[config.mk]
export PLATFORM = asap7
export DESIGN_NAME = pkt_rr_input_arbiter_flat
export DESIGN_NICKNAME = d
export VERILOG_FILES = /design/src/rtl/pkt_rr_input_arbiter_if.sv /design/src/rtl/pkt_rr_input_arbiter.sv /design/src/flat_wrapper.sv
export SDC_FILE = /design/constraint.sdc
export NUM_CORES = 2
export LEC_CHECK = 0
export BUFFER_PORTS_ARGS = -buffer_cell BUFx2_ASAP7_75t_R
export CAP_MARGIN = 20
export CELL_PAD_IN_SITES_DETAIL_PLACEMENT = 0
export CELL_PAD_IN_SITES_GLOBAL_PLACEMENT = 1
export CORE_AREA = 2 2 65 58.9
export CORNER = TC
export CTS_CLUSTER_DIAMETER = 30
export DETAILED_ROUTE_END_ITERATION = 6
export DIE_AREA = 0 0 67 60.9
export PLACE_DENSITY = 0.82
export SYNTH_ARGS = -nofsm -noshare
export SYNTH_HDL_FRONTEND = slang
export SYNTH_HIERARCHICAL = 1
export SYNTH_MINIMUM_KEEP_SIZE = 0
export SYNTH_SLANG_ARGS = --single-unit
[constraint.sdc]
# times in ps, capacitances in fF
create_clock -name clk -period 465 [get_ports clk]
set_input_delay 69.75 -clock clk [delete_from_list [all_inputs] [get_ports clk]]
set_output_delay 69.75 -clock clk [all_outputs]
set_load 10 [all_outputs]
[src/rtl/pkt_rr_input_arbiter_if.sv]
// Word stream bundle: data/ctrl qualified by a write strobe, with a ready flag
// flowing back from the receiver.
interface pkt_rr_input_arbiter_if #(
  parameter int DATA_WIDTH = 64,
  parameter int CTRL_WIDTH = DATA_WIDTH / 8
);
  logic [DATA_WIDTH-1:0] data;
  logic [CTRL_WIDTH-1:0] ctrl;
  logic                  wr;
  logic                  rdy;

  modport master (output data, ctrl, wr, input rdy);
  modport slave  (input data, ctrl, wr, output rdy);
endinterface

[src/rtl/pkt_rr_input_arbiter.sv]
// Four-input packet-granular round-robin merger: per-input fall-through FIFOs,
// whole packets from one queue at a time, registered output (3 cycles in->out).

module pkt_rr_fifo #(
  parameter int WIDTH      = 72,
  parameter int DEPTH_BITS = 3
) (
  input  logic             clk,
  input  logic             reset,
  input  logic             wr_en_i,
  input  logic [WIDTH-1:0] din_i,
  input  logic             rd_en_i,
  output logic [WIDTH-1:0] dout_o,
  output logic             empty_o,
  output logic             nearly_full_o
);
  localparam int DEPTH = 1 << DEPTH_BITS;
  localparam logic [DEPTH_BITS:0] NF_LEVEL = (DEPTH_BITS + 1)'(DEPTH - 1);

  logic [WIDTH-1:0]      mem_q [DEPTH];
  logic [DEPTH_BITS-1:0] wr_ptr_q;
  logic [DEPTH_BITS-1:0] rd_ptr_q;
  logic [DEPTH_BITS:0]   count_q;

  always_ff @(posedge clk) begin
    if (wr_en_i) mem_q[wr_ptr_q] <= din_i;
  end

  always_ff @(posedge clk or negedge reset) begin
    if (!reset) begin
      wr_ptr_q <= '0;
      rd_ptr_q <= '0;
      count_q  <= '0;
    end else begin
      if (wr_en_i) wr_ptr_q <= wr_ptr_q + 1'b1;
      if (rd_en_i) rd_ptr_q <= rd_ptr_q + 1'b1;
      case ({wr_en_i, rd_en_i})
        2'b10:   count_q <= count_q + 1'b1;
        2'b01:   count_q <= count_q - 1'b1;
        default: count_q <= count_q;
      endcase
    end
  end

  // Fall-through: the head word is visible before it is popped.
  assign dout_o        = mem_q[rd_ptr_q];
  assign empty_o       = (count_q == '0);
  assign nearly_full_o = (count_q >= NF_LEVEL);
endmodule

module pkt_rr_input_arbiter #(
  parameter int DATA_WIDTH      = 64,
  parameter int CTRL_WIDTH      = DATA_WIDTH / 8,
  parameter int FIFO_DEPTH_BITS = 3
) (
  input  logic                          clk,
  input  logic                          reset,
  pkt_rr_input_arbiter_if.slave         in0_i,
  pkt_rr_input_arbiter_if.slave         in1_i,
  pkt_rr_input_arbiter_if.slave         in2_i,
  pkt_rr_input_arbiter_if.slave         in3_i,
  pkt_rr_input_arbiter_if.master        out_o,
  output logic [1:0]                    grant,
  output logic                          busy
);
  localparam int W = CTRL_WIDTH + DATA_WIDTH;

  typedef enum logic {IDLE = 1'b0, XFER = 1'b1} state_t;

  logic [3:0]   wr_v;
  logic [3:0]   rd_v;
  logic [3:0]   empty_v;
  logic [3:0]   nfull_v;
  logic [W-1:0] din_v  [4];
  logic [W-1:0] dout_v [4];

  assign wr_v     = {in3_i.wr, in2_i.wr, in1_i.wr, in0_i.wr};
  assign din_v[0] = {in0_i.ctrl, in0_i.data};
  assign din_v[1] = {in1_i.ctrl, in1_i.data};
  assign din_v[2] = {in2_i.ctrl, in2_i.data};
  assign din_v[3] = {in3_i.ctrl, in3_i.data};
  assign in0_i.rdy = ~nfull_v[0];
  assign in1_i.rdy = ~nfull_v[1];
  assign in2_i.rdy = ~nfull_v[2];
  assign in3_i.rdy = ~nfull_v[3];

  for (genvar g = 0; g < 4; g++) begin : g_fifo
    pkt_rr_fifo #(
      .WIDTH      (W),
      .DEPTH_BITS (FIFO_DEPTH_BITS)
    ) u_fifo (
      .clk           (clk),
      .reset         (reset),
      .wr_en_i       (wr_v[g]),
      .din_i         (din_v[g]),
      .rd_en_i       (rd_v[g]),
      .dout_o        (dout_v[g]),
      .empty_o       (empty_v[g]),
      .nearly_full_o (nfull_v[g])
    );
  end

  state_t                state_q;
  logic [1:0]            grant_q;
  logic [1:0]            last_grant_q;
  logic                  in_body_q;
  logic                  busy_q;
  logic                  out_wr_q;
  logic [DATA_WIDTH-1:0] out_data_q;
  logic [CTRL_WIDTH-1:0] out_ctrl_q;

  logic [W-1:0]          head;
  logic [CTRL_WIDTH-1:0] head_ctrl;
  logic                  rd_en;
  logic                  eop;
  logic                  found_d;
  logic [1:0]            pick_d;
  logic [1:0]            cand;

  assign head      = dout_v[grant_q];
  assign head_ctrl = head[W-1 -: CTRL_WIDTH];
  assign rd_en     = (state_q == XFER) && out_o.rdy && !empty_v[grant_q];
  assign eop       = rd_en && in_body_q && (head_ctrl != '0);
  assign rd_v      = rd_en ? (4'b0001 << grant_q) : 4'b0000;

  // Scan order starts just past the last served queue; last_grant itself is checked last.
  always_comb begin
    found_d = 1'b0;
    pick_d  = grant_q;
    cand    = '0;
    for (int k = 1; k <= 4; k++) begin
      cand = last_grant_q + 2'(k);
      if (!found_d && !empty_v[cand]) begin
        found_d = 1'b1;
        pick_d  = cand;
      end
    end
  end

  always_ff @(posedge clk or negedge reset) begin
    if (!reset) begin
      state_q      <= IDLE;
      grant_q      <= 2'd0;
      last_grant_q <= 2'd3;
      in_body_q    <= 1'b0;
      busy_q       <= 1'b0;
      out_wr_q     <= 1'b0;
      out_data_q   <= '0;
      out_ctrl_q   <= '0;
    end else begin
      out_wr_q <= rd_en;
      if (rd_en) begin
        out_data_q <= head[DATA_WIDTH-1:0];
        out_ctrl_q <= head_ctrl;
      end
      case (state_q)
        IDLE: begin
          if (found_d) begin
            grant_q <= pick_d;
            state_q <= XFER;
            busy_q  <= 1'b1;
          end
        end
        XFER: begin
          if (eop) begin
            last_grant_q <= grant_q;
            in_body_q    <= 1'b0;
            state_q      <= IDLE;
            busy_q       <= 1'b0;
          end else if (rd_en && head_ctrl == '0) begin
            in_body_q <= 1'b1;
          end
        end
        default: state_q <= IDLE;
      endcase
    end
  end

  assign out_o.data = out_data_q;
  assign out_o.ctrl = out_ctrl_q;
  assign out_o.wr   = out_wr_q;
  assign grant      = grant_q;
  assign busy       = busy_q;
endmodule

[src/flat_wrapper.sv]
// flat-port wrapper written by rule: the top's interface ports become plain ports
module pkt_rr_input_arbiter_flat 
#(
  parameter int DATA_WIDTH      = 64,
  parameter int CTRL_WIDTH      = DATA_WIDTH / 8,
  parameter int FIFO_DEPTH_BITS = 3
)
  (clk, reset, grant, busy, in0_i_data, in0_i_ctrl, in0_i_wr, in0_i_rdy, in1_i_data, in1_i_ctrl, in1_i_wr, in1_i_rdy, in2_i_data, in2_i_ctrl, in2_i_wr, in2_i_rdy, in3_i_data, in3_i_ctrl, in3_i_wr, in3_i_rdy, out_o_data, out_o_ctrl, out_o_wr, out_o_rdy);
  pkt_rr_input_arbiter_if #(.DATA_WIDTH(DATA_WIDTH), .CTRL_WIDTH(CTRL_WIDTH)) in0_i_i ();
  pkt_rr_input_arbiter_if #(.DATA_WIDTH(DATA_WIDTH), .CTRL_WIDTH(CTRL_WIDTH)) in1_i_i ();
  pkt_rr_input_arbiter_if #(.DATA_WIDTH(DATA_WIDTH), .CTRL_WIDTH(CTRL_WIDTH)) in2_i_i ();
  pkt_rr_input_arbiter_if #(.DATA_WIDTH(DATA_WIDTH), .CTRL_WIDTH(CTRL_WIDTH)) in3_i_i ();
  pkt_rr_input_arbiter_if #(.DATA_WIDTH(DATA_WIDTH), .CTRL_WIDTH(CTRL_WIDTH)) out_o_i ();
  input  logic clk;
  input  logic reset;
  output logic [1:0] grant;
  output logic busy;
  input wire logic [$bits(in0_i_i.data)-1:0] in0_i_data;
  input wire logic [$bits(in0_i_i.ctrl)-1:0] in0_i_ctrl;
  input wire logic [$bits(in0_i_i.wr)-1:0] in0_i_wr;
  output wire logic [$bits(in0_i_i.rdy)-1:0] in0_i_rdy;
  input wire logic [$bits(in1_i_i.data)-1:0] in1_i_data;
  input wire logic [$bits(in1_i_i.ctrl)-1:0] in1_i_ctrl;
  input wire logic [$bits(in1_i_i.wr)-1:0] in1_i_wr;
  output wire logic [$bits(in1_i_i.rdy)-1:0] in1_i_rdy;
  input wire logic [$bits(in2_i_i.data)-1:0] in2_i_data;
  input wire logic [$bits(in2_i_i.ctrl)-1:0] in2_i_ctrl;
  input wire logic [$bits(in2_i_i.wr)-1:0] in2_i_wr;
  output wire logic [$bits(in2_i_i.rdy)-1:0] in2_i_rdy;
  input wire logic [$bits(in3_i_i.data)-1:0] in3_i_data;
  input wire logic [$bits(in3_i_i.ctrl)-1:0] in3_i_ctrl;
  input wire logic [$bits(in3_i_i.wr)-1:0] in3_i_wr;
  output wire logic [$bits(in3_i_i.rdy)-1:0] in3_i_rdy;
  output wire logic [$bits(out_o_i.data)-1:0] out_o_data;
  output wire logic [$bits(out_o_i.ctrl)-1:0] out_o_ctrl;
  output wire logic [$bits(out_o_i.wr)-1:0] out_o_wr;
  input wire logic [$bits(out_o_i.rdy)-1:0] out_o_rdy;
  assign in0_i_i.data = in0_i_data;
  assign in0_i_i.ctrl = in0_i_ctrl;
  assign in0_i_i.wr = in0_i_wr;
  assign in0_i_rdy = in0_i_i.rdy;
  assign in1_i_i.data = in1_i_data;
  assign in1_i_i.ctrl = in1_i_ctrl;
  assign in1_i_i.wr = in1_i_wr;
  assign in1_i_rdy = in1_i_i.rdy;
  assign in2_i_i.data = in2_i_data;
  assign in2_i_i.ctrl = in2_i_ctrl;
  assign in2_i_i.wr = in2_i_wr;
  assign in2_i_rdy = in2_i_i.rdy;
  assign in3_i_i.data = in3_i_data;
  assign in3_i_i.ctrl = in3_i_ctrl;
  assign in3_i_i.wr = in3_i_wr;
  assign in3_i_rdy = in3_i_i.rdy;
  assign out_o_data = out_o_i.data;
  assign out_o_ctrl = out_o_i.ctrl;
  assign out_o_wr = out_o_i.wr;
  assign out_o_i.rdy = out_o_rdy;
  pkt_rr_input_arbiter #(.DATA_WIDTH(DATA_WIDTH), .CTRL_WIDTH(CTRL_WIDTH), .FIFO_DEPTH_BITS(FIFO_DEPTH_BITS)) u_core (.clk(clk), .reset(reset), .in0_i(in0_i_i), .in1_i(in1_i_i), .in2_i(in2_i_i), .in3_i(in3_i_i), .out_o(out_o_i), .grant(grant), .busy(busy));
endmodule
==> flow_summary.ini <==
[finish]
nNetsFinal = 13897
finalInstanceArea_um2 = 1760
n_antenna_cell = 0
fin_cells = 14335
syn2layout_area_growth_pct = 9.80
layout_commonest_cell = DFFHQNx1
final_cell_mix = DFFHQNx1 (2304), AO21x1 (2227), NOR2x1 (2032)
final_util_pct = 49.2
drive_gt1_share_pct = 27.7

[hold_path]
hp-class = input pin to register
hp-start = in0_i_ctrl[6]

[placement]
place_ws_ps = 12.1
post-dp-hpwl_um = 26200
place_area_um2 = 1600
portBuffers = 374
place_inst = 12975
place_congestion = 0.578

[power_and_ir_drop]
comb_power_share_pct = 44.6
p_sw_share_pct = 35.0
total_power_mw = 36.5
leakagePower_nw = 1460
pwr-share-clk_pct = 15.6
netSwitchingPower_mw = 12.8
power_density_nw_per_um2 = 20800
pwr-share-seq_pct = 39.7
p_int_mw = 23.7
ir_drop_mv = 7.15

[critical_path]
cp_top_family = compound AO/OA/AOI/OAI gates
crit_required_ps = 560
crit_slowest_cell = DFFASRHQNx1
cp-start-kind = register
startpoint = u_core/g_fifo[1].u_fifo/rd_ptr_q[1]$_DFFE_PN0P_
crit_chain = BUFx16f, OA211x2, OR4x1, AO211x2, AO22x1, OR5x2, NAND2x2, AO22x2
critPathMaxFanout = 91
criticalPathCategory = register to register
slowest_delay_ps = 72
crit_path_end_kind = register
r2r-start = u_core/g_fifo[1].u_fifo/rd_ptr_q[1]$_DFFE_PN0P_
critPathBufInv = 1
worstPathArrival_ps = 570

[sta]
fmax_mhz = 2110
fin_setup_tns_ps = -18.9
period_minus_slack_ps = 474
relSlewSlack_pct = -8.91
setup_violations = 3
slew_violations = 56
hold_viol_final = 0
tightest_slew_ps = 348
holdWs_ps = 23.3
fin_crit_sh_pct = 102
fin_skew_ps = 16.0
layout_setup_ws_ps = -9.49

[floorplanning]
ioPinCount = 375
dieWidth_um = 67
die_area_um2 = 4080
die_height_um = 60.9
fp-row-count = 210
start_util_pct = 44.8
core_area_um2 = 3570

[detailed_routing]
viasPerCell = 7.67
routed_wirelength_um = 40100
drt.antenna.violating_nets = 0
dr_total_vias = 109951
drt-pass1-iter-count = 4
route.detailed.drc = 0
drtIter0Drc = 2875
post_drt_wl_per_cell_um = 2.79

[clock_network]
cts_buffer_depth = 4
htree_levels = 4
clk_latency_ps = 126
clk_pin_slew_ps = 17
cts-root-buf = BUFx16f
cts.sinks = 2424
cts_tree = built
cts_inserted_buffers = 138

[yosys]
synthCells = 12555
async_reset_ff_share_pct = 4.95
synth-main-ff-cell = DFFHQNx1
syn_area_per_cell_um2 = 0.127
ys_warn_count = 37
ys_seq_area_share_pct = 44.8
synth-seq-cells = 2424
syn_area_um2 = 1600
synth_cell_types = 36

[grt]
grt_max_degree = 145
grt_first_pass_wirelength_um = 57400
grt_pass1_vias = 93927
grt_usage_pct = 11.2
grt_overflow = 0

[run_status]
status = finished, violations left
violations = max-slew violations, negative setup slack

[job]
drv_cap = 0
area by class of cell:
class                      instances  area (um2)
fill                           18014        1810
multi-input combinational       7893         741
sequential                      2424         717
timing repair buffer            1741         142
clock buffer                     217        71.4
inverter                        1280        56.1
tap                              632        18.4
tie                              120        5.25
clock inverter                    28        4.55
synth_stat cells, types with 7 or more instances:
| cell type | count | share of area [%] |
|---|---|---|
| DFFASRHQNx1 | 120 | 2.8 |
| AND3x1 | 33 | 0.18 |
| OA21x2 | 298 | 1.9 |
| INVx1 | 1273 | 3.5 |
| BUFx6f | 61 | 0.56 |
| BUFx2 | 378 | 1.7 |
| AO211x2 | 14 | 0.20 |
| INVx2 | 7 | 0.026 |
| OR4x1 | 292 | 1.9 |
| DFFHQNx1 | 2304 | 42 |
| OA211x2 | 1220 | 8.9 |
| XNOR2x2 | 28 | 0.28 |
| AO21x1 | 2227 | 12 |
| AND2x2 | 164 | 0.90 |
| NAND2x1 | 1455 | 8.0 |
| BUFx4f | 97 | 0.71 |
| AND4x1 | 21 | 0.13 |
| BUFx3 | 412 | 2.3 |
| OR3x1 | 9 | 0.049 |
| NOR2x1 | 2036 | 11 |
| OR2x2 | 65 | 0.36 |
worst min-delay path: stages:
cell and delay, ps:
BUFx2 17, BUFx2 18, BUFx2 25, AO21x1 24
layer usage:
metal,vias up,wire length (um),global-route usage (%)
M1,43185,-,-
M5,0,803,1.56
M3,5799,18300,21.6
M6,0,0,0
M2,60438,16800,28.5
M7,-,0,0
M4,529,4200,3.19
sequential cells by signal, indices dropped and copies added, names as in the netlist:
name / flops
u_core/out_o.wr: 1
u_core/state_q: 1
u_core/out_o.data: 64
u_core/in_body_q: 1
u_core/grant: 2
u_core/out_o.ctrl: 8
u_core/g_fifo.u_fifo/rd_ptr_q: 12
u_core/g_fifo.u_fifo/mem_q: 2304
u_core/last_grant_q: 2
u_core/busy: 1
u_core/g_fifo.u_fifo/wr_ptr_q: 12
u_core/g_fifo.u_fifo/count_q: 16
kinds of logic after synthesis:
| kind of cell | count (synthesis) | synth area share (%) |
|---|---|---|
| and+or+nand+nor | 4082 | 22.6 |
| AOI/OAI and AO/OA | 3774 | 23.3 |
| DFF | 2424 | 44.8 |
| buffers and inverters | 2233 | 8.83 |
| xor gates and xnor gates | 33 | 0.331 |
| other | 5 | 0.0137 |
| adders and majority gates | 4 | 0.0510 |
final timing paths:
check / to / slack [ps] / cells after the start
max: u_core/busy$_DFFE_PN0P_ / -9 / 8
min: u_core/g_fifo[0].u_fifo/mem_q[7][70]$_DFFE_PP_ / 23 / 4
max reg2reg: u_core/busy$_DFFE_PN0P_ / -9 / 8
min reg2reg: u_core/g_fifo[0].u_fifo/mem_q[2][33]$_DFFE_PP_ / 66 / 2
max in group asynchronous: u_core/last_grant_q[0]$_DFFE_PN1P_ / 336 / 4
min in group asynchronous: u_core/out_o.data[43]$_DFFE_PN0P_ / 29 / 4
power by group through the flow:
stage | logic, mW | registers (mW) | clock network (mW)
2_1_floorplan | 13.4 | 14.5 | 0
3_3_place_gp | 15.4 | 14.7 | 0
3_5_place_dp | 15.5 | 14.7 | 0
4_1_cts | 16.1 | 14.5 | 5.73
5_1_grt | 17.0 | 14.7 | 5.90
6_report | 16.3 | 14.5 | 5.71
what timing repair did:
action | CTS | global route
endpoints found under the setup margin | 3 | 7
cloned | 0 | 1
setup buffers | 1 | 9
pin swaps | 0 | 6
resized for setup | 7 | 8
hold buffers | 1104 | 0
endpoints found under the hold margin | 2345 | 0
No activity file was read; power rests on OpenSTA's default activity.
